This run uses the ASAP7 PDK with modified .lib files. The gates' delay, capacitance and power values were changed, so the results differ from those of the original ASAP7. The other PDK files (.lef, .gds, wire RC) are unchanged.

### src/rtl/pipe_pkg.sv
// pipe_pkg: shared types for the pipeline controller.
//   fwd_e   - per-source operand forward select (register file / E result / M result)
//   stall_e - reason the front of the pipe is not advancing, exported for debug
//   ra_w()  - register-address width for a given register count
package pipe_pkg;

    typedef enum logic [1:0] {
        FWD_REG = 2'd0,
        FWD_E   = 2'd1,
        FWD_M   = 2'd2
    } fwd_e;

    // Five causes need three bits.
    typedef enum logic [2:0] {
        NONE = 3'd0,
        BUSY = 3'd1,
        MISS = 3'd2,
        LOAD = 3'd3,
        SB   = 3'd4
    } stall_e;

    function automatic int ra_w(input int nreg);
        return (nreg > 1) ? $clog2(nreg) : 1;
    endfunction

endpackage

### src/rtl/pipe_scoreboard.sv
// pipe_scoreboard: one busy bit per architectural register for long-latency writers.
// Ports:
//   clk, rst            clock, synchronous active-high reset (clears every bit)
//   set_en, set_addr    mark a register busy from the next cycle on
//   clr_en, clr_addr    mark a register free from the next cycle on
//   look_addr           NLOOK packed lookup addresses, entry k at [k*RA_W +: RA_W]
//   look_busy           busy bit for each lookup address (register 0 always reads free)
module pipe_scoreboard
    import pipe_pkg::*;
#(
    parameter int NREG  = 64,
    parameter int NLOOK = 4,
    localparam int RA_W = ra_w(NREG)
) (
    input  logic                  clk,
    input  logic                  rst,
    input  logic                  set_en,
    input  logic [RA_W-1:0]       set_addr,
    input  logic                  clr_en,
    input  logic [RA_W-1:0]       clr_addr,
    input  logic [NLOOK*RA_W-1:0] look_addr,
    output logic [NLOOK-1:0]      look_busy
);

    logic [NREG-1:0] busy_q, busy_d;

    // Clear is applied first so a same-cycle set of the same register wins.
    always_comb begin
        busy_d = busy_q;
        if (clr_en) busy_d[clr_addr] = 1'b0;
        if (set_en) busy_d[set_addr] = 1'b1;
        busy_d[0] = 1'b0;
    end

    always_ff @(posedge clk) begin
        if (rst) busy_q <= '0;
        else     busy_q <= busy_d;
    end

    always_comb begin
        look_busy = '0;
        for (int k = 0; k < NLOOK; k++) begin
            look_busy[k] = (look_addr[k*RA_W +: RA_W] != '0) && busy_q[look_addr[k*RA_W +: RA_W]];
        end
    end

endmodule

### src/rtl/pipe_ctrl.sv
// pipe_ctrl: central controller for the F/D/E/M/W core.
// Owns the PC, per-stage load enables and flushes, load-use and scoreboard
// stalls, and per-source forwarding selects.
// Ports:
//   clk, rst                     clock, synchronous active-high reset
//   dec_*                        decoded instruction in D (sources, dest, flags)
//   ex_*, mem_*                  destinations in E and M for forwarding / load-use
//   wb_valid, wb_rd, wb_long     retiring instruction, frees scoreboard entries
//   ex_busy, mem_busy            multi-cycle E unit / M memory wait
//   br_miss, br_target           redirect from E
//   fetch_pc                     imem address this cycle
//   f_en..w_en, d_flush, e_flush stage register controls
//   fwd_sel                      2 bits per source (fwd_e)
//   stall_cause                  stall_e debug code
// Build option PIPE_CTRL_PERF_EN adds 32-bit wrapping perf counters
// (perf_cycles, perf_load_stall, perf_sb_stall, perf_busy, perf_miss).
module pipe_ctrl
    import pipe_pkg::*;
#(
    parameter int              NREG     = 64,
    parameter int              NSRC     = 3,
    parameter int              XLEN     = 32,
    parameter logic [XLEN-1:0] RESET_PC = '0,
    localparam int             RA_W     = ra_w(NREG)
) (
    input  logic                 clk,
    input  logic                 rst,
    input  logic                 dec_valid,
    input  logic [NSRC*RA_W-1:0] dec_rs,
    input  logic [NSRC-1:0]      dec_rs_used,
    input  logic [RA_W-1:0]      dec_rd,
    input  logic                 dec_regwrite,
    input  logic                 dec_long,
    input  logic [RA_W-1:0]      ex_rd,
    input  logic                 ex_regwrite,
    input  logic                 ex_memread,
    input  logic [RA_W-1:0]      mem_rd,
    input  logic                 mem_regwrite,
    input  logic                 wb_valid,
    input  logic [RA_W-1:0]      wb_rd,
    input  logic                 wb_long,
    input  logic                 ex_busy,
    input  logic                 mem_busy,
    input  logic                 br_miss,
    input  logic [XLEN-1:0]      br_target,
    output logic [XLEN-1:0]      fetch_pc,
    output logic                 f_en,
    output logic                 d_en,
    output logic                 e_en,
    output logic                 m_en,
    output logic                 w_en,
    output logic                 d_flush,
    output logic                 e_flush,
    output logic [NSRC*2-1:0]    fwd_sel,
    output stall_e               stall_cause
`ifdef PIPE_CTRL_PERF_EN
   ,output logic [31:0]          perf_cycles,
    output logic [31:0]          perf_load_stall,
    output logic [31:0]          perf_sb_stall,
    output logic [31:0]          perf_busy,
    output logic [31:0]          perf_miss
`endif
);

    logic [XLEN-1:0]            pc_q, pc_d;
    logic [NSRC:0]              look_busy;
    logic [(NSRC+1)*RA_W-1:0]   look_addr;
    logic [NSRC*2-1:0]          fwd_raw;
    logic [RA_W-1:0]            rs;
    logic                       busy, lw_hit, sb_hit, lw_stall, sb_stall, go;
    stall_e                     cause;

    // Lookups 0..NSRC-1 are the sources, lookup NSRC is the destination (WAW).
    assign look_addr = {dec_rd, dec_rs};

    pipe_scoreboard #(
        .NREG  (NREG),
        .NLOOK (NSRC + 1)
    ) u_sb (
        .clk       (clk),
        .rst       (rst),
        .set_en    (e_en & dec_valid & dec_long & dec_regwrite),
        .set_addr  (dec_rd),
        .clr_en    (wb_valid & wb_long),
        .clr_addr  (wb_rd),
        .look_addr (look_addr),
        .look_busy (look_busy)
    );

    always_comb begin
        busy    = ex_busy | mem_busy;
        lw_hit  = 1'b0;
        sb_hit  = 1'b0;
        fwd_raw = '0;
        rs      = '0;
        for (int i = 0; i < NSRC; i++) begin
            rs = dec_rs[i*RA_W +: RA_W];
            // Register 0 and unused sources never forward or hazard.
            if (dec_rs_used[i] && rs != '0) begin
                if (ex_regwrite && ex_rd == rs)        fwd_raw[i*2 +: 2] = FWD_E;
                else if (mem_regwrite && mem_rd == rs) fwd_raw[i*2 +: 2] = FWD_M;
                if (ex_memread && ex_rd == rs) lw_hit = 1'b1;
                if (look_busy[i])              sb_hit = 1'b1;
            end
        end
        if (dec_regwrite && look_busy[NSRC]) sb_hit = 1'b1;
        lw_stall = dec_valid & lw_hit;
        sb_stall = dec_valid & sb_hit;
        go       = ~busy & ~br_miss & ~lw_stall & ~sb_stall;

        if (busy)          cause = BUSY;
        else if (br_miss)  cause = MISS;
        else if (lw_stall) cause = LOAD;
        else if (sb_stall) cause = SB;
        else               cause = NONE;
    end

    // Outputs are held in their quiet state while reset is asserted.
    always_comb begin
        f_en        = ~rst & go;
        d_en        = ~rst & go;
        e_en        = ~rst & go;
        m_en        = ~rst & ~busy;
        w_en        = ~rst & ~mem_busy;
        d_flush     = ~rst & br_miss & ~busy;
        e_flush     = ~rst & (br_miss | lw_stall | sb_stall) & ~busy;
        fwd_sel     = rst ? '0 : fwd_raw;
        stall_cause = rst ? NONE : cause;
        fetch_pc    = br_miss ? br_target : pc_q;
    end

    // The redirect target is fetched this cycle, so the PC continues after it.
    always_comb begin
        pc_d = pc_q;
        if (!busy) begin
            if (br_miss) pc_d = br_target + XLEN'(4);
            else if (go) pc_d = pc_q + XLEN'(4);
        end
    end

    always_ff @(posedge clk) begin
        if (rst) pc_q <= RESET_PC;
        else     pc_q <= pc_d;
    end

`ifdef PIPE_CTRL_PERF_EN
    logic [31:0] cyc_q, load_q, sbc_q, busyc_q, miss_q;

    always_ff @(posedge clk) begin
        if (rst) begin
            cyc_q   <= '0;
            load_q  <= '0;
            sbc_q   <= '0;
            busyc_q <= '0;
            miss_q  <= '0;
        end else begin
            cyc_q <= cyc_q + 32'd1;
            if (cause == LOAD) load_q  <= load_q + 32'd1;
            if (cause == SB)   sbc_q   <= sbc_q + 32'd1;
            if (cause == BUSY) busyc_q <= busyc_q + 32'd1;
            if (cause == MISS) miss_q  <= miss_q + 32'd1;
        end
    end

    assign perf_cycles     = cyc_q;
    assign perf_load_stall = load_q;
    assign perf_sb_stall   = sbc_q;
    assign perf_busy       = busyc_q;
    assign perf_miss       = miss_q;
`endif

endmodule

### config.mk
export PLATFORM = asap7
export DESIGN_NAME = pipe_ctrl
export DESIGN_NICKNAME = d
export VERILOG_FILES = /design/src/rtl/pipe_pkg.sv /design/src/rtl/pipe_scoreboard.sv /design/src/rtl/pipe_ctrl.sv
export SDC_FILE = /design/constraint.sdc
export NUM_CORES = 1
export LEC_CHECK = 0
export ABC_CLOCK_PERIOD_IN_PS = 1537
export BC_NLDM_LIB_FILES = /design/modified/asap7sc7p5t_AO_RVT_FF_nldm_211120.lib /design/modified/asap7sc7p5t_INVBUF_RVT_FF_nldm_220122.lib /design/modified/asap7sc7p5t_OA_RVT_FF_nldm_211120.lib /design/modified/asap7sc7p5t_SIMPLE_RVT_FF_nldm_211120.lib /design/modified/asap7sc7p5t_SEQ_RVT_FF_nldm_220123.lib
export BUFFER_PORTS_ARGS = -buffer_cell BUFx4_ASAP7_75t_R
export CAP_MARGIN = 20
export CORE_UTILIZATION = 64
export CORNER = BC
export CTS_CLUSTER_SIZE = 12
export DETAILED_ROUTE_END_ITERATION = 8
export HOLD_SLACK_MARGIN = 2.0
export MAX_ROUTING_LAYER = M5
export PLACE_DENSITY = 0.95
export REMOVE_ABC_BUFFERS = 1
export SLEW_MARGIN = 25
export SYNTH_ARGS = -nofsm -noshare
export SYNTH_HDL_FRONTEND = slang
export SYNTH_SLANG_ARGS = --single-unit
### constraint.sdc
# times in ps, capacitances in fF
create_clock -name clk -period 1537 [get_ports clk]
set_input_delay 307.4 -clock clk [delete_from_list [all_inputs] [get_ports clk]]
set_output_delay 307.4 -clock clk [all_outputs]
set_load 2 [all_outputs]
### asap7_excerpts/config.mk
# Some lines of asap7/config.mk
# A value set with ?= is a default, which the design's own settings replace.
export DONT_USE_CELLS          = *x1p*_ASAP7* *xp*_ASAP7*
export DONT_USE_CELLS          += SDF* ICG*
export IO_PLACER_H             ?= M4
export IO_PLACER_V             ?= M5
export MIN_ROUTING_LAYER       ?= M2
export MIN_CLK_ROUTING_LAYER   ?= M4
export MAX_ROUTING_LAYER       ?= M7
### asap7_excerpts/tech.lef
# Some lines of asap7/lef/asap7_tech_1x_201209.lef
LAYER M1
  TYPE ROUTING ;
  DIRECTION VERTICAL ;
  PITCH 0.036 ;
  WIDTH 0.018 ;
END M1
LAYER M2
  TYPE ROUTING ;
  DIRECTION HORIZONTAL ;
  WIDTH 0.018 ;
  PITCH 0.045 0.036 ;
END M2
LAYER M3
  TYPE ROUTING ;
  DIRECTION VERTICAL ;
  PITCH 0.036 ;
  WIDTH 0.018 ;
END M3
LAYER M4
  TYPE ROUTING ;
  DIRECTION HORIZONTAL ;
  PITCH 0.048 ;
  WIDTH 0.024 ;
END M4
LAYER M5
  TYPE ROUTING ;
  DIRECTION VERTICAL ;
  PITCH 0.048 ;
  WIDTH 0.024 ;
END M5
LAYER M6
  TYPE ROUTING ;
  DIRECTION HORIZONTAL ;
  PITCH 0.064 ;
  WIDTH 0.032 ;
END M6
LAYER M7
  TYPE ROUTING ;
  DIRECTION VERTICAL ;
  PITCH 0.064 ;
  WIDTH 0.032 ;
  TYPE ROUTING ;
  DIRECTION VERTICAL ;
END M7
# Some lines of asap7/lef/asap7sc7p5t_28_R_1x_220121a.lef
SITE asap7sc7p5t
  CLASS CORE ;
  SIZE 0.054 BY 0.270 ;
END asap7sc7p5t
### asap7_excerpts/setRC.tcl
# Some lines of asap7/setRC.tcl
# kohm/um and fF/um, for estimates until the routed wires are extracted.
set_layer_rc -layer M2 -resistance 4.62311E-02 -capacitance 1.84542E-01
set_layer_rc -layer M3 -resistance 3.63251E-02 -capacitance 1.53955E-01
set_layer_rc -layer M4 -resistance 2.03083E-02 -capacitance 1.89434E-01
set_layer_rc -layer M5 -resistance 1.93005E-02 -capacitance 1.71593E-01
set_layer_rc -layer M6 -resistance 1.18619E-02 -capacitance 1.76146E-01
set_layer_rc -layer M7 -resistance 1.25311E-02 -capacitance 1.47030E-01
set_wire_rc -signal -resistance 3.23151E-02 -capacitance 1.73323E-01
set_wire_rc -clock -resistance 5.13971E-02 -capacitance 1.44549E-01
### asap7_excerpts/modified/cells.lib
/* modified .lib (not the original values) */
/* Excerpt of the modified library that the flow read. Cells: for some kinds of gate, the type with
   the most total area after synthesis (run 1). Some cells of the worst setup path after synthesis
   (run 1) are included. Delay tables are given for some arcs of that path, cut to the rows and
   columns near its slews and loads. The other tables are samples, cut to their first index points.
   Units and nominal conditions, the same in each file, are given once. Everything else is left out.
   */
/* /design/modified/asap7sc7p5t_AO_RVT_FF_nldm_211120.lib (modified) */
library (asap7sc7p5t_AO_RVT_FF_nldm_211120) {
  delay_model : table_lookup;
  capacitive_load_unit (1,ff);
  leakage_power_unit : "1pW";
  time_unit : "1ps";
  voltage_unit : "1V";
  input_threshold_pct_fall : 50;
  input_threshold_pct_rise : 50;
  nom_voltage : 0.77;
  output_threshold_pct_fall : 50;
  output_threshold_pct_rise : 50;
  slew_lower_threshold_pct_fall : 10;
  slew_lower_threshold_pct_rise : 10;
  slew_upper_threshold_pct_fall : 90;
  slew_upper_threshold_pct_rise : 90;
  lu_table_template (delay_template_7x7_x1) {
    variable_1 : input_net_transition;
    variable_2 : total_output_net_capacitance;
  }
  cell (AO21x1_ASAP7_75t_R) {
    area : 0.08748;
    leakage_power () {
      value : 36.0866;
    }
    pin (Y) {
      direction : output;
      function : "(A1 * A2) + (B)";
      timing () {
        related_pin : "A1";
        timing_sense : positive_unate;
        timing_type : combinational;
        cell_rise (delay_template_7x7_x1) {
          index_1 ("5, 10");
          index_2 ("0.72, 1.44, 2.88");
          values ( \
            "13.1669, 15.5959, 19.9466", \
            "14.1044, 16.5374, 20.8823" \
          );
        }
      }
    }
    pin (A1) {
      direction : input;
      capacitance : 0.508407;
    }
    pin (A2) {
      direction : input;
      capacitance : 0.520022;
    }
    pin (B) {
      direction : input;
      capacitance : 0.52026;
    }
  }
}
/* /design/modified/asap7sc7p5t_INVBUF_RVT_FF_nldm_220122.lib (modified) */
library (asap7sc7p5t_INVBUF_RVT_FF_nldm_211120) {
  lu_table_template (delay_template_7x7_x1) {
    variable_1 : input_net_transition;
    variable_2 : total_output_net_capacitance;
  }
  cell (BUFx2_ASAP7_75t_R) {
    area : 0.0729;
    leakage_power () {
      value : 60.0152;
    }
    pin (Y) {
      direction : output;
      function : "A";
    }
    pin (A) {
      direction : input;
      capacitance : 0.594353;
    }
  }
  cell (BUFx3_ASAP7_75t_R) {
    area : 0.08748;
    pin (Y) {
      direction : output;
      function : "A";
      timing () {
        related_pin : "A";
        timing_sense : positive_unate;
        timing_type : combinational;
        cell_fall (delay_template_7x7_x1) {
          index_1 ("5, 10, 20");
          index_2 ("1.44, 2.88, 5.76, 11.52");
          values ( \
            "14.6104, 16.5428, 19.8025, 25.5598", \
            "16.547, 18.481, 21.7325, 27.492", \
            "20.2482, 22.1776, 25.4352, 31.2101" \
          );
        }
      }
    }
    pin (A) {
      direction : input;
      capacitance : 0.714318;
    }
  }
  cell (INVx1_ASAP7_75t_R) {
    area : 0.04374;
    leakage_power () {
      value : 16.6343;
    }
    pin (Y) {
      direction : output;
      function : "!A";
      timing () {
        related_pin : "A";
        timing_sense : negative_unate;
        timing_type : combinational;
        cell_rise (delay_template_7x7_x1) {
          index_1 ("5, 10, 20");
          index_2 ("0.72, 1.44, 2.88");
          values ( \
            "7.51617, 10.3741, 15.9704", \
            "9.65508, 12.8077, 18.3788", \
            "12.6821, 16.8697, 23.4685" \
          );
        }
      }
    }
    pin (A) {
      direction : input;
      capacitance : 0.676879;
    }
  }
}
/* /design/modified/asap7sc7p5t_OA_RVT_FF_nldm_211120.lib (modified) */
library (asap7sc7p5t_OA_RVT_FF_nldm_211120) {
  lu_table_template (delay_template_7x7_x1) {
    variable_1 : input_net_transition;
    variable_2 : total_output_net_capacitance;
  }
  power_lut_template (power_template_7x7_x1) {
    variable_1 : input_transition_time;
    variable_2 : total_output_net_capacitance;
  }
  cell (OA211x2_ASAP7_75t_R) {
    area : 0.11664;
    leakage_power () {
      value : 56.0337;
    }
    pin (Y) {
      direction : output;
      function : "(A1 * B * C) + (A2 * B * C)";
      internal_power () {
        related_pin : "C";
        when : "(!A1 * A2 * B)";
        rise_power (power_template_7x7_x1) {
          index_1 ("5, 10");
          index_2 ("1.44, 2.88");
          values ( \
            "0.13061, 0.134025", \
            "0.129399, 0.132698" \
          );
        }
      }
    }
    pin (A1) {
      direction : input;
      capacitance : 0.616929;
    }
    pin (A2) {
      direction : input;
      capacitance : 0.650278;
    }
    pin (B) {
      direction : input;
      capacitance : 0.498199;
    }
    pin (C) {
      direction : input;
      capacitance : 0.509878;
    }
  }
  cell (OA21x2_ASAP7_75t_R) {
    area : 0.10206;
    pin (Y) {
      direction : output;
      function : "(A1 * B) + (A2 * B)";
      timing () {
        related_pin : "A2";
        timing_sense : positive_unate;
        timing_type : combinational;
        cell_fall (delay_template_7x7_x1) {
          index_1 ("5, 10, 20");
          index_2 ("1.44, 2.88");
          values ( \
            "27.8698, 31.9701", \
            "30.175, 34.1911", \
            "35.1249, 39.1604" \
          );
        }
      }
    }
    pin (A1) {
      direction : input;
      capacitance : 0.704927;
    }
    pin (A2) {
      direction : input;
      capacitance : 0.739279;
    }
    pin (B) {
      direction : input;
      capacitance : 0.725406;
    }
  }
}
/* /design/modified/asap7sc7p5t_SIMPLE_RVT_FF_nldm_211120.lib (modified) */
library (asap7sc7p5t_SIMPLE_RVT_FF_nldm_250407) {
  lu_table_template (delay_template_7x7) {
    variable_1 : input_net_transition;
    variable_2 : total_output_net_capacitance;
  }
  power_lut_template (power_template_7x7) {
    variable_1 : input_transition_time;
    variable_2 : total_output_net_capacitance;
  }
  cell (AND2x2_ASAP7_75t_R) {
    area : 0.08748;
    cell_leakage_power : 45.6947;
    leakage_power () {
      value : 45.6947;
    }
    pin (Y) {
      direction : output;
      function : "(A * B)";
    }
    pin (A) {
      direction : input;
      capacitance : 0.446766;
    }
    pin (B) {
      direction : input;
      capacitance : 0.455839;
    }
  }
  cell (AND3x1_ASAP7_75t_R) {
    area : 0.08748;
    pin (Y) {
      direction : output;
      function : "(A * B * C)";
      timing () {
        related_pin : "A";
        timing_sense : positive_unate;
        timing_type : combinational;
        cell_fall (delay_template_7x7) {
          index_1 ("10, 20");
          index_2 ("0.72, 1.44");
          values ( \
            "20.0564, 23.2945", \
            "24.1276, 27.4836" \
          );
        }
      }
    }
    pin (A) {
      direction : input;
      capacitance : 0.516124;
    }
    pin (B) {
      direction : input;
      capacitance : 0.483833;
    }
    pin (C) {
      direction : input;
      capacitance : 0.509879;
    }
  }
  cell (NAND2x1_ASAP7_75t_R) {
    area : 0.08748;
    cell_leakage_power : 64.2601;
    leakage_power () {
      value : 64.2601;
    }
    pin (Y) {
      direction : output;
      function : "(!A) + (!B)";
      timing () {
        related_pin : "A";
        timing_sense : negative_unate;
        timing_type : combinational;
        cell_rise (delay_template_7x7) {
          index_1 ("5, 10");
          index_2 ("0.72, 1.44");
          values ( \
            "8.60798, 10.8305", \
            "10.4273, 12.6631" \
          );
        }
      }
      internal_power () {
        related_pin : "B";
        rise_power (power_template_7x7) {
          index_1 ("5, 10, 20");
          index_2 ("0.72, 1.44");
          values ( \
            "0.173525, 0.189719", \
            "0.158265, 0.172315", \
            "0.15287, 0.161275" \
          );
        }
      }
    }
    pin (A) {
      direction : input;
      capacitance : 1.18688;
    }
    pin (B) {
      direction : input;
      capacitance : 1.1886;
    }
  }
  cell (NOR2x1_ASAP7_75t_R) {
    area : 0.08748;
    cell_leakage_power : 35.7809;
    leakage_power () {
      value : 35.7809;
    }
    pin (Y) {
      direction : output;
      function : "(!A * !B)";
      timing () {
        related_pin : "A";
        timing_sense : negative_unate;
        timing_type : combinational;
        cell_rise (delay_template_7x7) {
          index_1 ("10, 20");
          index_2 ("1.44, 2.88, 5.76");
          values ( \
            "9.86821, 13.5498, 20.8146", \
            "11.7966, 15.8874, 23.2201" \
          );
        }
      }
    }
    pin (A) {
      direction : input;
      capacitance : 0.969602;
    }
    pin (B) {
      direction : input;
      capacitance : 0.982729;
    }
  }
  cell (OR3x1_ASAP7_75t_R) {
    area : 0.08748;
    cell_leakage_power : 48.0524;
    leakage_power () {
      value : 48.0524;
    }
    pin (Y) {
      direction : output;
      function : "(A) + (B) + (C)";
    }
    pin (A) {
      direction : input;
      capacitance : 0.562178;
    }
    pin (B) {
      direction : input;
      capacitance : 0.527341;
    }
    pin (C) {
      direction : input;
      capacitance : 0.55579;
    }
  }
  cell (OR5x1_ASAP7_75t_R) {
    area : 0.11664;
    pin (Y) {
      direction : output;
      function : "(A) + (B) + (C) + (D) + (E)";
      timing () {
        related_pin : "E";
        timing_sense : positive_unate;
        timing_type : combinational;
        cell_fall (delay_template_7x7) {
          index_1 ("5, 10, 20");
          index_2 ("1.44, 2.88");
          values ( \
            "36.0707, 41.4284", \
            "36.9315, 42.3005", \
            "38.4467, 43.8082" \
          );
        }
      }
    }
    pin (A) {
      direction : input;
      capacitance : 0.487912;
    }
    pin (B) {
      direction : input;
      capacitance : 0.449331;
    }
    pin (C) {
      direction : input;
      capacitance : 0.447608;
    }
    pin (D) {
      direction : input;
      capacitance : 0.447957;
    }
    pin (E) {
      direction : input;
      capacitance : 0.483018;
    }
  }
  cell (XNOR2x2_ASAP7_75t_R) {
    area : 0.16038;
    cell_leakage_power : 112.686;
    leakage_power () {
      value : 112.686;
    }
    pin (Y) {
      direction : output;
      function : "(A * B) + (!A * !B)";
      timing () {
        related_pin : "A";
        timing_sense : non_unate;
        timing_type : combinational;
        cell_rise (delay_template_7x7) {
          index_1 ("5, 10");
          index_2 ("1.44, 2.88, 5.76");
          values ( \
            "25.0897, 27.8333, 32.7589", \
            "26.4877, 29.2378, 34.1585" \
          );
        }
      }
    }
    pin (A) {
      direction : input;
      capacitance : 0.85497;
    }
    pin (B) {
      direction : input;
      capacitance : 0.801329;
    }
  }
}
/* /design/modified/asap7sc7p5t_SEQ_RVT_FF_nldm_220123.lib (modified) */
library (asap7sc7p5t_SEQ_RVT_FF_nldm_220123) {
  lu_table_template (delay_template_7x7) {
    variable_1 : input_net_transition;
    variable_2 : total_output_net_capacitance;
  }
  power_lut_template (passive_power_template_7x1) {
    variable_1 : input_transition_time;
  }
  cell (DFFHQNx1_ASAP7_75t_R) {
    area : 0.2916;
    leakage_power () {
      value : 85.8979;
    }
    pin (QN) {
      direction : output;
      function : "IQN";
      timing () {
        related_pin : "CLK";
        timing_sense : non_unate;
        timing_type : rising_edge;
        cell_rise (delay_template_7x7) {
          index_1 ("5, 10, 20");
          index_2 ("0.72, 1.44, 2.88");
          values ( \
            "40.8434, 44.8743, 51.4648", \
            "42.7466, 46.7294, 53.3274", \
            "45.849, 49.8822, 56.4715" \
          );
        }
      }
    }
    pin (CLK) {
      direction : input;
      capacitance : 0.480249;
      internal_power () {
        when : "(!D * !QN)";
        fall_power (passive_power_template_7x1) {
          index_1 ("5, 10");
          values ( \
            "0.408765, 0.405466" \
          );
        }
      }
    }
    pin (D) {
      direction : input;
      capacitance : 0.571642;
    }
    ff (IQN,IQNN) {
      clocked_on : "CLK";
      next_state : "!D";
    }
  }
}
The following results are with the modified .lib, not the original.
After elaboration in Yosys (flattened, before gate mapping). Index checks and enable logic that the tools add are counted.

Flip-flop bits (word level): 96. Bits of input ports: 90.

Equal/unequal tests: 6. Magnitude comparators: 7. Add/subtract/negate cells: 2. Bitwise gates (word level): 28. Reduce and logical (&&, ||, !) cells: 25. Multiplexer cells: 45.

Operators by type and width (number): $mux 64 (2); $mux 32 (3); $add 32x3->32 const B (2); $and 64x64->64 (1); $not 64->64 (1); $or 64x64->64 (1); $eq 6x6->1 (6); $lt 6x7->1 const B (5); $bmux 1 s6 (4); $reduce_bool 6->1 (4); $logic_and 1x1->1 (19); $mux 1 (19); $mux 2 (9); $and 1x1->1 (16); $mux 3 (5); $demux 1 s6 (2); $ge 6x1->1 const B (2); $mux 6 (1); $not 1->1 (6); $or 1x1->1 (3); $reduce_and 2->1 (1); $reduce_bool 2->1 (1).

Depth between registers and ports, before layout. Gate-level depths: netlist (run 1).

Depth after elaboration: 18. Mapped depth: 13. Gate-level depth less buffers: 10.

Cells and area by module. From an unflattened synthesis (run 1), not the netlist that was laid out.

Cells, all modules: 1204. Area, all modules: 132.751 um2.

Modules (own cells, without submodules): pipe_scoreboard (area each 82.931 um2, seq. area each 18.371 um2, cells each 777, instances 1); pipe_ctrl (area each 49.820 um2, seq. area each 9.331 um2, cells each 427, instances 1).

Worst setup path before layout (run 1). Ideal clock, no wire load.

Path type: input-to-output. Start: input port dec_rs[13]. End: output port e_en. Arrival time: 626.0 ps. Required time: 1229.6 ps. Stages: 11. Slack: 603.6 ps. Cell sequence: BUFx3 -> BUFx2 -> BUFx2 -> OA211x2 -> OA21x2 -> OR5x1 -> AND3x1 -> OR4x1 -> AND2x2 -> NOR2x1 -> BUFx2.

Word-level cells in the longest chain between the ends: 10. Elaborated cells on any way between the ends: 19.

RTL lines: start: declaration (RTL line pipe_ctrl.sv:29) `input logic [NSRC*RA_W-1:0] dec_rs,`; $bmux 1 s6 (RTL line pipe_scoreboard.sv:43) `look_busy[k] = (look_addr[k*RA_W +: RA_W] != '0) && busy_q[look_addr[k*RA_W +: RA_W]];`; $mux 1 (not written as such) (RTL line pipe_scoreboard.sv:43); $logic_and 1x1->1 (RTL line pipe_scoreboard.sv:43); $mux 1 (RTL line pipe_ctrl.sv:103) `if (look_busy[i]) sb_hit = 1'b1;`; $mux 1 (RTL line pipe_ctrl.sv:99) `if (dec_rs_used[i] && rs != '0) begin`; $mux 1 (RTL line pipe_ctrl.sv:106) `if (dec_regwrite && look_busy[NSRC]) sb_hit = 1'b1;`; $and 1x1->1 (RTL line pipe_ctrl.sv:108) `sb_stall = dec_valid & sb_hit;`; $not 1->1 (RTL line pipe_ctrl.sv:109) `go = ~busy & ~br_miss & ~lw_stall & ~sb_stall;`; $and 1x1->1 * (RTL line pipe_ctrl.sv:109); $and 1x1->1 *; end: declaration (RTL line pipe_ctrl.sv:49) `output logic e_en,`.

Every way passes the cells marked *; elsewhere a longest branch is shown, timed or not. The select of a mux whose other input is x is not followed.

Worst setup path after layout (run 1).
Start: input port dec_rd[1]. End: output port e_flush.

Word-level cells in the longest chain between the ends: 9. Elaborated cells on any way between the ends: 10.

RTL lines: start: declaration (RTL line pipe_ctrl.sv:31) `input logic [RA_W-1:0] dec_rd,`; $bmux 1 s6 (RTL line pipe_scoreboard.sv:43); $mux 1 (not written as such) (RTL line pipe_scoreboard.sv:43); $logic_and 1x1->1 * (RTL line pipe_scoreboard.sv:43); $logic_and 1x1->1 * (RTL line pipe_ctrl.sv:106); $mux 1 * (RTL line pipe_ctrl.sv:106); $and 1x1->1 * (RTL line pipe_ctrl.sv:108); $or 1x1->1 * (RTL line pipe_ctrl.sv:126) `e_flush = ~rst & (br_miss | lw_stall | sb_stall) & ~busy;`; $and 1x1->1 * (2 in series) (RTL line pipe_ctrl.sv:126); end: declaration (RTL line pipe_ctrl.sv:53) `output logic e_flush,`.

Marked as above.

Cells and area after synthesis (run 1), for the excerpt's cell types.
Cells by type: DFFHQNx1 (number 95, total area 27.702 um2); NAND2x1 (number 139, total area 12.160 um2); OA211x2 (number 89, total area 10.381 um2); AO21x1 (number 83, total area 7.261 um2); BUFx2 (number 94, total area 6.853 um2); OA21x2 (number 66, total area 6.736 um2); XNOR2x2 (number 36, total area 5.774 um2); AND2x2 (number 65, total area 5.686 um2); AND3x1 (number 64, total area 5.599 um2); INVx1 (number 117, total area 5.118 um2); OR3x1 (number 44, total area 3.849 um2); NOR2x1 (number 36, total area 3.149 um2); OR5x1 (number 10, total area 1.166 um2); BUFx3 (number 11, total area 0.962 um2); other types (27) (number 260, total area 33.709 um2); total (number 1209, total area 136.104 um2).

Cell delays on the worst setup path before layout (run 1). Ideal clock, no wire load.

Path type: input-to-output. Input arrival: 307.4 ps.

Arc by arc: BUFx3 (arc A->Y, transitions fall->fall, slew at the input 0.0 ps, fanout 5, load capacitance 5.53 fF, arc delay 17.6 ps, arrival at the output 325.0 ps); BUFx2 (arc A->Y, transitions fall->fall, slew at the input 14.8 ps, fanout 10, load capacitance 5.84 fF, arc delay 27.2 ps, arrival at the output 352.2 ps); BUFx2 (arc A->Y, transitions fall->fall, slew at the input 21.0 ps, fanout 10, load capacitance 6.96 fF, arc delay 31.0 ps, arrival at the output 383.2 ps); OA211x2 (arc A2->Y, transitions fall->fall, slew at the input 24.4 ps, fanout 1, load capacitance 0.74 fF, arc delay 43.7 ps, arrival at the output 427.0 ps); OA21x2 (arc A2->Y, transitions fall->fall, slew at the input 15.7 ps, fanout 1, load capacitance 0.48 fF, arc delay 30.3 ps, arrival at the output 457.3 ps); OR5x1 (arc E->Y, transitions fall->fall, slew at the input 9.6 ps, fanout 2, load capacitance 2.08 fF, arc delay 39.2 ps, arrival at the output 496.5 ps); AND3x1 (arc A->Y, transitions fall->fall, slew at the input 19.3 ps, fanout 2, load capacitance 0.98 fF, arc delay 25.0 ps, arrival at the output 521.5 ps); OR4x1 (arc B->Y, transitions fall->fall, slew at the input 12.7 ps, fanout 6, load capacitance 2.88 fF, arc delay 34.2 ps, arrival at the output 555.7 ps); AND2x2 (arc B->Y, transitions fall->fall, slew at the input 21.5 ps, fanout 2, load capacitance 1.67 fF, arc delay 33.0 ps, arrival at the output 588.7 ps); NOR2x1 (arc A->Y, transitions fall->rise, slew at the input 13.6 ps, fanout 3, load capacitance 3.19 fF, arc delay 15.2 ps, arrival at the output 603.8 ps); BUFx2 (arc A->Y, transitions rise->rise, slew at the input 22.4 ps, fanout 1, load capacitance 2.00 fF, arc delay 22.1 ps, arrival at the output 626.0 ps).

Arrival time: 626.0 ps. Required time: 1229.6 ps. Slack: 603.6 ps.

The following results are with the modified .lib, not the original.
==> metrics.sh, run 1 <==
FIN_CRIT_SH_PCT=70.1
WL_FINAL_MM=3.54
FINISH.NET_COUNT=1339
CRITICAL_PATH_PEAK_FANOUT=30
NUMCTSBUFFERS=9
RR_ENDPOINT='pc_q[4]'
SYNTH_CELLS=1209
SLEW-LIMIT-HEADROOM_PCT=26.1
NUMBER_OF_ROWS_IN_THE_CORE_AREA=53
SHARE_OF_POST_ROUTE_CELLS_WITH_DRIVE_STRENGTH_ABOVE_1_PCT=36.4
SYNTHESIZED_AREA_DIVIDED_BY_SYNTHESIZED_CELL_COUNT_UM2=0.113
NUM_IO_PINS=138
CORE_UM2=208
FIRST_GLOBAL_VIAS=10400
FINAL-INSTANCE-COUNT-EXCL-FILL=1360
INITIAL_UTILIZATION_PCT=65.5
TIMING_HOLD_VIOLATIONS_FINAL=0
AREA.SEQUENTIAL_UM2=27.7
CTS_HOLD_REPAIR.BUFFERS=0
AREA_OF_THE_MULTI_INPUT_GATES_UM2=94.4
CLKSINKCOUNT=95
SYNTH_TOP_AREA_SHARE_PCT=20.4
P_LEAK_uW=0.0586
POWER_DENSITY_nW_PER_UM2=1170
SYNTH_FLOP_CELL='DFFHQNx1'
GLOBAL_ROUTE.OVERFLOW_TOTAL=0
WORST_PIN_SLEW_PS=236
SYNTH_SEQ_AREA_SHARE_PCT=20.4
PATH_CLK_SLEW_PS=29
WORSTHOLDPATHCELLS=2
FINALSETUPVIOLCOUNT=0
SYNTH.TOP_CELLS.BY_AREA='DFFHQNx1 20%, NAND2x1 8.9%, OA211x2 7.6%'
WL_M4_UM=586
SETUP_WS_PS=460
SYNTH.FF_LATCH_COUNT=95
DETAIL_ROUTE_ANTENNA_NETS=0
DIE_AREA_UM2=275
TIMING.CRITICAL_PATH.TO_TYPE='output pin'
GRT_START_MAX_NET_PINS=69
MIN_PERIOD_PS=1077
VIAS=11700
SETUP-TNS-FINAL_PS=0
REG2REG_DEPTH=10
PLACE.DETAILED.HPWL_MM=2.68
SYN-CELL-AREA_UM2=136
FINAL_MAX_SLEW_VIOL_COUNT=0
WORST-R2R-SETUP-SLACK_PS=1040
CTS_TREE='done'
ROOT_BUFFER='BUFx4'
H-TREE-DEPTH=3
CTS-ROOT-TO-SINK-BUFFERS=2
POST_CTS.REPAIR.SETUP_BUFFERS=0
CP-START-KIND='input port'
M3_LENGTH_MM=1.70
DIEHEIGHT_UM=16.6
POST-SYNTH-TOP-COUNT-CELL='NAND2x1'
CRITICAL_PATH_ARRIVAL_PS=770
POST-PLACE-CELLS=1344
CRITICAL_PATH.REG2REG.STARTPOINT='u_sb.busy_q[12]'
DR.PASS1.ITERS=6
SYNTH_COMMONEST_CELLS='139 x NAND2x1, 117 x INVx1, 95 x DFFHQNx1'
RUN_STATUS='finished clean'
YOSYSWARNINGS=1
CELL_TAKING_THE_MOST_AREA_AFTER_SYNTHESIS='DFFHQNx1'
MIN_DELAY_WORST_ENDPOINT='u_sb.busy_q[56]'
HOLD_PATH_STARTPOINT='u_sb.busy_q[56]'
FIN_SKEW_PS=7.72
INSERTEDDIODECOUNT=0
VDD_IR_DROP_MAX_V=0.000460
CTS_RESIZED=0
FINAL.FILL_COUNT=1041
ROUTED_VIA_DENSITY=8.63
FMAX_MHz=928
SYNTHARSTFLOPSHARE_PCT=0
ROUTABILITYCONGESTION=0.759
BUFFER_PORTS.INSERTED=137
FIN_HOLD_WS_PS=56.1
YS_TYPES=41
SETUP.WORST_PATH.CLASS='in -> out'
MAXCAPVIOLCOUNT=0
GRT_FIRST_PASS_WIRELENGTH_MM=5.37
WORST_SKEW_PAIR.LATE_LATENCY_PS=65
GRT_UTIL_ALL_LAYERS_PCT=19.3
FIRST_ITER_VIOLATIONS=406
M2WIRELENGTH_MM=1.14
WORSTPATHREQUIRED_PS=1230
TOP_SIGNAL_LAYER_USED='M5'
RSZ0062_AT_GRT='no'
AREA.GROWTH.SYNTH_TO_FINAL_PCT=8.33
WORST_HOLD_PATH_TYPE='reg -> reg'
WL_PER_CELL_UM=2.60
DIE_WIDTH_UM=16.6
DETAIL_ROUTE.DRC_VIOLATIONS=0
DPL_WORST_SLACK_PS=473
## power breakdown
group	total, uW	internal, uW	switching (uW)	leakage [uW]
clock network	53.6	16.0	37.6	0.00109
registers	54.4	53.4	1.04	0.00891
logic	64.9	24.9	39.9	0.0486
## cell usage in the layout (no fill, tap or decap), drive strengths merged, types with 4 or more instances in the layout
cell / netlist / layout
OR4: 16 / 16
AO221: 11 / 11
NOR2: 36 / 36
AOI221: 4 / 4
OAI22: 33 / 33
NAND3: 6 / 6
XNOR2: 36 / 36
AND2: 65 / 65
OR2: 17 / 17
OR3: 44 / 44
AOI211: 12 / 12
AND4: 23 / 23
OR5: 10 / 10
XOR2: 12 / 12
INV: 119 / 122
OA33: 4 / 4
OA21: 66 / 66
NAND2: 140 / 140
AOI22: 6 / 6
AO21: 83 / 83
DFFHQN: 95 / 95
AND3: 64 / 64
AND5: 4 / 4
AO22: 33 / 33
OAI21: 14 / 14
OA211: 89 / 89
AOI21: 44 / 44
BUF: 112 / 151
## flip-flops by register name (all words and copies together) (netlist names)
register / flops
u_sb.busy_q: 63
pc_q: 32
## worst max-delay path: stages
cell     delay, ps
BUFx4           35
INVx1           61
OA211x2         81
OR3x1           23
OA211x2         41
OR5x1           39
OA21x2          36
OR4x1           41
AND2x2          38
OA21x2          29
BUFx4           24
## logic make-up (layout without fill, tap and decap cells)
logic type	Yosys count	after routing	synth area share [%]
xor+xnor	48	48	5.66
flops	95	95	20.4
simple gates	426	426	28.5
compound gates	409	409	35.2
buf+inv	231	276	10.3
## routing by layer
metal | vias to the layer above | GRT usage [%]
M1 | 4357 | -
M2 | 6028 | 34.2
M3 | 1206 | 29.9
M4 | 141 | 4.74
M5 | 0 | 3.41
M6 | 0 | -
M7 | - | -
## final cells by class
cell class                 count  area share, %
multi-input combinational    883           64.0
timing repair buffer         141           9.72
inverter                     119           3.57
tap                          106           2.10
clock buffer                  10          0.920
clock inverter                 6          0.880
sequential                    95           18.8
## metrics by stage
step | cell area, um^2 | utilization, % | total power (uW)
2_1_floorplan | 127 | - | 95.3
3_3_place_gp | 145 | 69.7 | 119
3_5_place_dp | 145 | 69.7 | 120
4_1_cts | 147 | 70.9 | 171
5_1_grt | 147 | 70.9 | 178
6_report | 147 | 70.9 | 173
## worst max path at each step
stage	depth (start not counted)	slack [ps]	startpoint	endpoint
finish	11	460	dec_rd[1]	e_flush
global route	11	455	dec_rd[1]	e_flush
global placement	11	482	dec_rd[1]	e_flush
CTS	11	474	dec_rd[1]	e_flush
detailed placement	11	473	dec_rd[1]	e_flush
floorplan	9	597	dec_rd[1]	e_flush
Power figures use the tool's default switching activity.
==> run 2: changes to the inputs <==
--- a/config.mk
+++ b/config.mk
@@ -5,17 +5,18 @@
 export SDC_FILE = /design/constraint.sdc
 export NUM_CORES = 1
 export LEC_CHECK = 0
-export ABC_CLOCK_PERIOD_IN_PS = 1537
+export ABC_AREA = 1
+export ABC_CLOCK_PERIOD_IN_PS = 984
 export BC_NLDM_LIB_FILES = /design/modified/asap7sc7p5t_AO_RVT_FF_nldm_211120.lib /design/modified/asap7sc7p5t_INVBUF_RVT_FF_nldm_220122.lib /design/modified/asap7sc7p5t_OA_RVT_FF_nldm_211120.lib /design/modified/asap7sc7p5t_SIMPLE_RVT_FF_nldm_211120.lib /design/modified/asap7sc7p5t_SEQ_RVT_FF_nldm_220123.lib
 export BUFFER_PORTS_ARGS = -buffer_cell BUFx4_ASAP7_75t_R
 export CAP_MARGIN = 20
-export CORE_UTILIZATION = 64
+export CORE_UTILIZATION = 55
 export CORNER = BC
 export CTS_CLUSTER_SIZE = 12
 export DETAILED_ROUTE_END_ITERATION = 8
 export HOLD_SLACK_MARGIN = 2.0
 export MAX_ROUTING_LAYER = M5
-export PLACE_DENSITY = 0.95
+export PLACE_DENSITY = 0.92
 export REMOVE_ABC_BUFFERS = 1
 export SLEW_MARGIN = 25
 export SYNTH_ARGS = -nofsm -noshare
==> constraint.sdc (replaced) <==
# times in ps, capacitances in fF
create_clock -name clk -period 984 [get_ports clk]
set_input_delay 196.8 -clock clk [delete_from_list [all_inputs] [get_ports clk]]
set_output_delay 196.8 -clock clk [all_outputs]
set_load 2 [all_outputs]
The following results are with the modified .lib, not the original.
==> metrics.sh, run 2 <==
WORST-R2R-SETUP-SLACK_PS=522
SYN-CELL-AREA_UM2=166
BUFFER_PORTS.INSERTED=137
FINALSETUPVIOLCOUNT=0
PLACE.DETAILED.HPWL_MM=2.97
FMAX_MHz=1200
DR.PASS1.ITERS=6
VIAS=13000
FIRST_GLOBAL_VIAS=12000
DETAIL_ROUTE_ANTENNA_NETS=0
P_LEAK_uW=0.0696
NUMCTSBUFFERS=9
PWR-SHARE-COMB_PCT=42.1
SYNTHESIZED_AREA_DIVIDED_BY_SYNTHESIZED_CELL_COUNT_UM2=0.107
SHARE_OF_POST_ROUTE_CELLS_WITH_DRIVE_STRENGTH_ABOVE_1_PCT=22.5
POST_CTS.REPAIR.SETUP_BUFFERS=0
AREA.GROWTH.SYNTH_TO_FINAL_PCT=6.79
SLEW-LIMIT-HEADROOM_PCT=23.1
P_SEQ_SHARE_PCT=29.3
RUN_STATUS='finished clean'
TIMING_HOLD_VIOLATIONS_FINAL=0
SYNTH.FF_LATCH_COUNT=95
NUMBER_OF_ROWS_IN_THE_CORE_AREA=64
CP_SLOWEST_CELL='INVx2'
SYNTH_CELLS=1558
CP-START-KIND='input port'
WL_M4_UM=397
H-TREE-DEPTH=3
YS_TYPES=38
YOSYSWARNINGS=1
DIE_WIDTH_UM=19.4
CTS_HOLD_REPAIR.BUFFERS=0
FIN_SKEW_PS=5.14
RSZ0062_AT_GRT='no'
REG2REG_DEPTH=18
ROUTED_VIA_DENSITY=7.56
SYNTH_FLOP_CELL='DFFHQNx1'
VDD_IR_DROP_MAX_V=0.000626
GRT_START_MAX_NET_PINS=81
M3_LENGTH_MM=2.06
DETAIL_ROUTE.DRC_VIOLATIONS=0
WL_FINAL_MM=3.94
SYNTH_COMMONEST_CELLS='254 x NOR2x1, 250 x AOI21x1, 217 x INVx1'
FINAL_CORE_UTILIZATION_PCT=59.3
SYNTHARSTFLOPSHARE_PCT=0
DIEHEIGHT_UM=19.4
MIN_PERIOD_PS=832
CPPEAKSTAGEDELAY_PS=118
INSERTEDDIODECOUNT=0
HOLD_PATH_STARTPOINT='pc_q[0]'
CPMOSTUSEDCELL='NAND2x1'
CP_CELL_SEQUENCE='BUFx4 > INVx2 > NAND2x1 > AOI21x1 > NAND2x1 > NAND2x1 > NAND2x1 > AOI21x1 > NOR2x1 > NOR2x1 > INVx1 > NOR2x1 > AOI21x1 > AND3x1 > BUFx4'
CRITICAL_PATH.REG2REG.STARTPOINT='u_sb.busy_q[13]'
WORSTHOLDPATHCELLS=2
WORST_SKEW_PAIR.LATE_LATENCY_PS=62
CTS_TREE='done'
P_SW_SHARE_PCT=47.3
LARGEST_REGISTER_FF_COUNT=63
SETUP-TNS-FINAL_PS=0
CTS_RESIZED=0
CTS-ROOT-TO-SINK-BUFFERS=2
MAXCAPVIOLCOUNT=0
GLOBAL_ROUTE.OVERFLOW_TOTAL=0
FINAL_MAX_SLEW_VIOL_COUNT=0
CLOCK_POWER_SHARE_PCT=28.7
REGISTERS_WITH_THE_HIGHEST_FLIP_FLOP_COUNTS='u_sb.busy_q x63, pc_q x32'
ROUTABILITYCONGESTION=0.714
SYNTH_SIMPLE_GATE_AREA_SHARE_PCT=39.3
FIRST_ITER_VIOLATIONS=292
M2WIRELENGTH_MM=1.34
ROOT_BUFFER='BUFx4'
CORE_UM2=300
SYNTH-COMPOUND-AREA-SHARE_PCT=27.4
POST-PLACE-CELLS=1706
MIN_DELAY_WORST_ENDPOINT='pc_q[0]'
RR_ENDPOINT='pc_q[8]'
CRITICAL_PATH_ARRIVAL_PS=635
FINAL-INSTANCE-COUNT-EXCL-FILL=1724
NUM_IO_PINS=138
WL_PER_CELL_UM=2.29
FIN_CRIT_SH_PCT=84.5
CELLINTERNALPOWER_uW=157
SYNTH_SEQ_AREA_SHARE_PCT=16.7
DIE_AREA_UM2=376
WORST_HOLD_PATH_TYPE='reg -> reg'
SYNTH_TOP_AREA_SHARE_PCT=17.5
SYNTH_FA_HA_AREA_SHARE_PCT=0
REGMOSTFLOPS='u_sb.busy_q'
CELL_TAKING_THE_MOST_AREA_AFTER_SYNTHESIS='AOI21x1'
SYNTH_COMB_AREA_LEADER='simple AND/OR/NAND/NOR gates'
MOST-COMMON-LAYOUT-CELLS='254 x NOR2x1, 250 x AOI21x1, 217 x INVx1'
POWER_DENSITY_nW_PER_UM2=1680
YOSYS.AREA_SHARE.XOR_XNOR_PCT=4.92
INITIAL_UTILIZATION_PCT=55.5
WORST_PIN_SLEW_PS=246
CLKSINKCOUNT=95
POWER.NET_SWITCHING_uW=141
COMMONEST_NON_FILL_NON_TAP_CELL_IN_THE_LAYOUT='NOR2x1'
SETUP.WORST_PATH.CLASS='in -> out'
FINAL.FILL_COUNT=1384
GRT_FIRST_PASS_WIRELENGTH_MM=6.12
GRT_UTIL_ALL_LAYERS_PCT=16.2
POST-SYNTH-TOP-COUNT-CELL='NOR2x1'
SYNTH.TOP_CELLS.BY_AREA='AOI21x1 18%, DFFHQNx1 17%, NOR2x1 13%'
FINISH.NET_COUNT=1681
TIMING.CRITICAL_PATH.TO_TYPE='output pin'
CRITICAL_PATH_PEAK_FANOUT=39
PATH_CLK_SLEW_PS=27
WORSTPATHREQUIRED_PS=787
-- run 2: changes by cell type after synthesis, sizes merged, moves of 36 or more --
| cell | before | now |
|---|---|---|
| AND3 | 64 | 28 |
| AOI21 | 44 | 250 |
| INV | 119 | 223 |
| NAND2 | 140 | 186 |
| NOR2 | 36 | 255 |
| NOR3 | 1 | 78 |
| OA211 | 89 | 1 |
-- run 2: power by group through the flow --
stage / clock network (uW) / logic (uW) / registers [uW]
finish: 85.2 / 125 / 87.1
global route: 88.5 / 130 / 87.3
CTS: 84.5 / 124 / 87.1
detailed placement: 0 / 123 / 90.3
global placement: 0 / 122 / 90.2
floorplan: 0 / 80.4 / 90.0
-- run 2: how the worst max path moves through the flow --
stage,startpoint,endpoint,slack (ps),cells past startpoint
6_report,dec_rs[6],stall_cause[2],152,15
5_1_grt,dec_rs[6],stall_cause[2],158,15
4_1_cts,dec_rs[6],stall_cause[2],188,15
3_5_place_dp,dec_rs[0],stall_cause[2],186,15
3_3_place_gp,dec_rs[0],stall_cause[2],193,15
2_1_floorplan,dec_rs[0],stall_cause[2],329,13
-- run 2: logic make-up (layout without fill, tap and decap cells) --
kind of cell | count (synthesis) | count (layout)
AOI/OAI and AO/OA | 403 | 403
xor gates and xnor gates | 51 | 51
buffers and inverters | 343 | 381
DFF | 95 | 95
and+or+nand+nor | 666 | 666
-- run 2: per-stage QoR --
step	hold slack, ps	total power (uW)	area, um^2	worst slack (ps)
global placement	55.6	212	175	193
detailed placement	55.5	214	175	186
CTS	57.0	295	177	188
global route	58.8	306	178	158
floorplan	54.1	170	157	329
finish	57.8	297	178	152
-- run 2: area by class of cell --
class,count,area [um^2],share of cell area (%)
Clock buffer,13,1.94,1.09
Clock inverter,3,0.306,0.172
Inverter,223,9.90,5.58
Multi-Input combinational cell,1120,119,67.0
Sequential cell,95,27.7,15.6
Tap cell,128,3.73,2.10
Timing Repair Buffer,142,14.9,8.42
-- run 2: critical path, delay by kind of cell --
family,cells,cell delay (ps)
AOI/OAI and AO/OA,3,54
buffers and inverters,4,195
and+or+nand+nor,8,147
-- run 2: routing by layer --
metal | GRT usage (%) | up-vias | part of all wire (%)
M3 | 27.0 | 990 | 52
M2 | 27.3 | 6882 | 34
M7 | - | - | 0
M1 | - | 5003 | -
M4 | 2.47 | 154 | 10
M5 | 3.36 | 0 | 3.5
M6 | - | 0 | 0
==> run 3: changes to the inputs <==
--- a/config.mk
+++ b/config.mk
@@ -6,17 +6,17 @@
 export NUM_CORES = 1
 export LEC_CHECK = 0
 export ABC_AREA = 1
-export ABC_CLOCK_PERIOD_IN_PS = 984
+export ABC_CLOCK_PERIOD_IN_PS = 860
 export BC_NLDM_LIB_FILES = /design/modified/asap7sc7p5t_AO_RVT_FF_nldm_211120.lib /design/modified/asap7sc7p5t_INVBUF_RVT_FF_nldm_220122.lib /design/modified/asap7sc7p5t_OA_RVT_FF_nldm_211120.lib /design/modified/asap7sc7p5t_SIMPLE_RVT_FF_nldm_211120.lib /design/modified/asap7sc7p5t_SEQ_RVT_FF_nldm_220123.lib
 export BUFFER_PORTS_ARGS = -buffer_cell BUFx4_ASAP7_75t_R
 export CAP_MARGIN = 20
-export CORE_UTILIZATION = 55
+export CORE_UTILIZATION = 61
 export CORNER = BC
 export CTS_CLUSTER_SIZE = 12
 export DETAILED_ROUTE_END_ITERATION = 8
 export HOLD_SLACK_MARGIN = 2.0
 export MAX_ROUTING_LAYER = M5
-export PLACE_DENSITY = 0.92
+export PLACE_DENSITY = 0.95
 export REMOVE_ABC_BUFFERS = 1
 export SLEW_MARGIN = 25
 export SYNTH_ARGS = -nofsm -noshare
==> constraint.sdc (replaced) <==
# times in ps, capacitances in fF
create_clock -name clk -period 860 [get_ports clk]
set_input_delay 172 -clock clk [delete_from_list [all_inputs] [get_ports clk]]
set_output_delay 172 -clock clk [all_outputs]
set_load 2 [all_outputs]
The following results are with the modified .lib, not the original.
==> metrics.sh, run 3 (synthesis results as in run 2) <==
RUN_STATUS='finished clean'
REGISTERS_WITH_THE_HIGHEST_FLIP_FLOP_COUNTS='u_sb.busy_q x63, pc_q x32'
DETAIL_ROUTE.DRC_VIOLATIONS=0
NUMCTSBUFFERS=9
CORE_UM2=267
ROUTABILITYCONGESTION=0.678
CTS_RESIZED=0
TIMING_HOLD_VIOLATIONS_FINAL=0
M2WIRELENGTH_MM=1.28
POWER_DENSITY_nW_PER_UM2=1850
PLACE_AREA_UM2=175
AREA.GROWTH.SYNTH_TO_FINAL_PCT=6.16
FIRST_ITER_VIOLATIONS=272
FIN_CRIT_SH_PCT=87.5
REG2REG_DEPTH=17
CP_CELL_SEQUENCE='BUFx4 > INVx2 > BUFx3 > NAND2x1 > NAND2x1 > AOI21x1 > NOR3x1 > NAND2x1 > NAND2x1 > NOR2x1 > NOR2x1 > INVx1 > NOR2x1 > AOI21x1 > AND3x1 > BUFx4'
CRITICAL_PATH_PEAK_FANOUT=39
FINAL_CORE_UTILIZATION_PCT=66.1
WORSTPATHBUFFERINVERTERCOUNT=5
P_LEAK_uW=0.0686
PATH_CLK_SLEW_PS=27
NUM_IO_PINS=138
FIN_AREA_UM2=176
FINISH.NET_COUNT=1684
DIE_WIDTH_UM=18.5
VIAS=13000
BUFFER_PORTS.INSERTED=137
M3_LENGTH_MM=1.95
RSZ0062_AT_GRT='no'
WORST_HOLD_PATH_TYPE='reg -> reg'
FINALSETUPVIOLCOUNT=0
VDD_IR_DROP_MAX_V=0.000892
INSERTEDDIODECOUNT=0
MAXCAPVIOLCOUNT=0
SHARE_OF_POST_ROUTE_CELLS_WITH_DRIVE_STRENGTH_ABOVE_1_PCT=22.6
CP-START-KIND='input port'
CPPEAKSTAGEDELAY_PS=67
CPMOSTUSEDCELL='NAND2x1'
CP_SLOWEST_CELL='INVx2'
FIRST_GLOBAL_VIAS=12000
PLACE.DETAILED.HPWL_MM=2.92
CRITICAL_PATH_ARRIVAL_PS=580
NUMBER_OF_ROWS_IN_THE_CORE_AREA=60
CLKSINKCOUNT=95
MOST-COMMON-LAYOUT-CELLS='254 x NOR2x1, 250 x AOI21x1, 217 x INVx1'
CTS_HOLD_REPAIR.BUFFERS=0
CTS-ROOT-TO-SINK-BUFFERS=2
WORST_PIN_SLEW_PS=225
SETUP-TNS-FINAL_PS=0
SETUP_WS_PS=108
FMAX_MHz=1330
WL_PER_CELL_UM=2.23
POST_CTS.REPAIR.SETUP_BUFFERS=0
MIN_PERIOD_PS=752
WL_FINAL_MM=3.84
INITIAL_UTILIZATION_PCT=62.3
DETAIL_ROUTE_ANTENNA_NETS=0
GRT_UTIL_ALL_LAYERS_PCT=17.4
DPL_WORST_SLACK_PS=125
POST-PLACE-CELLS=1703
WL_M4_UM=459
PATH_DEPTH=16
WORST_SKEW_PAIR.LATE_LATENCY_PS=62
REGMOSTFLOPS='u_sb.busy_q'
DIEHEIGHT_UM=18.5
CTS_TREE='done'
DR.PASS1.ITERS=4
SLEW-LIMIT-HEADROOM_PCT=29.8
GRT_START_MAX_NET_PINS=65
COMMONEST_NON_FILL_NON_TAP_CELL_IN_THE_LAYOUT='NOR2x1'
GLOBAL_ROUTE.OVERFLOW_TOTAL=0
TOP_SIGNAL_LAYER_USED='M5'
WORST_PATH_DOMINANT_CELL_FAMILY='buffers and inverters'
ROOT_BUFFER='BUFx4'
TIMING.CRITICAL_PATH.TO_TYPE='output pin'
FINAL-INSTANCE-COUNT-EXCL-FILL=1719
SETUP.WORST_PATH.CLASS='in -> out'
H-TREE-DEPTH=3
FIN_SKEW_PS=4.99
FINAL_MAX_SLEW_VIOL_COUNT=0
LARGEST_REGISTER_FF_COUNT=63
GRT_FIRST_PASS_WIRELENGTH_MM=5.99
WORSTPATHREQUIRED_PS=688
DIE_AREA_UM2=343
WORSTHOLDPATHCELLS=2
ROUTED_VIA_DENSITY=7.55
run 3: power by group:
part / total [uW] / internal (uW) / switching, uW
logic: 143 / 46.2 / 96.6
registers: 99.6 / 96.6 / 2.96
clock network: 83.8 / 23.0 / 60.8
total: 326 / 166 / 160
run 3: worst reg2reg max path, delay by kind of cell, from the launching register on:
| kind | cells | stage delay [ps] |
|---|---|---|
| AND/OR/NAND/NOR | 8 | 140 |
| buffers and inverters | 4 | 133 |
| AO/OA/AOI/OAI | 5 | 83 |
| flip-flops | 1 | 63 |
run 3: path summary, 6_finish.rpt:
check,slack [ps],to,from
setup / recovery,108,stall_cause[2],dec_rs[6]
hold / removal,57,pc_q[1],pc_q[1]
setup reg to reg,438,u_sb.busy_q[22],u_sb.busy_q[17]
hold reg to reg,57,pc_q[1],pc_q[1]
run 3: area by class of cell:
type | instances | area [um^2]
Clock buffer | 11 | 1.22
Timing Repair Buffer | 145 | 14.7
Multi-Input combinational cell | 1120 | 119
Tap cell | 120 | 3.50
Clock inverter | 5 | 0.467
Sequential cell | 95 | 27.7
Inverter | 223 | 9.90
Fill cell | 1224 | 90.4
run 3: stage by stage:
stage | hold WS (ps) | total power [uW]
detailed placement | 56.0 | 245
global placement | 55.1 | 242
finish | 57.1 | 326
CTS | 57.4 | 325
global route | 61.1 | 336
floorplan | 54.1 | 195
run 3: layer usage:
metal / track usage (%) / vias up
M1: - / 5009
M3: 28.4 / 990
M5: 3.86 / 0
M4: 3.14 / 155
M2: 29.4 / 6825
M6: - / 0
M7: - / -
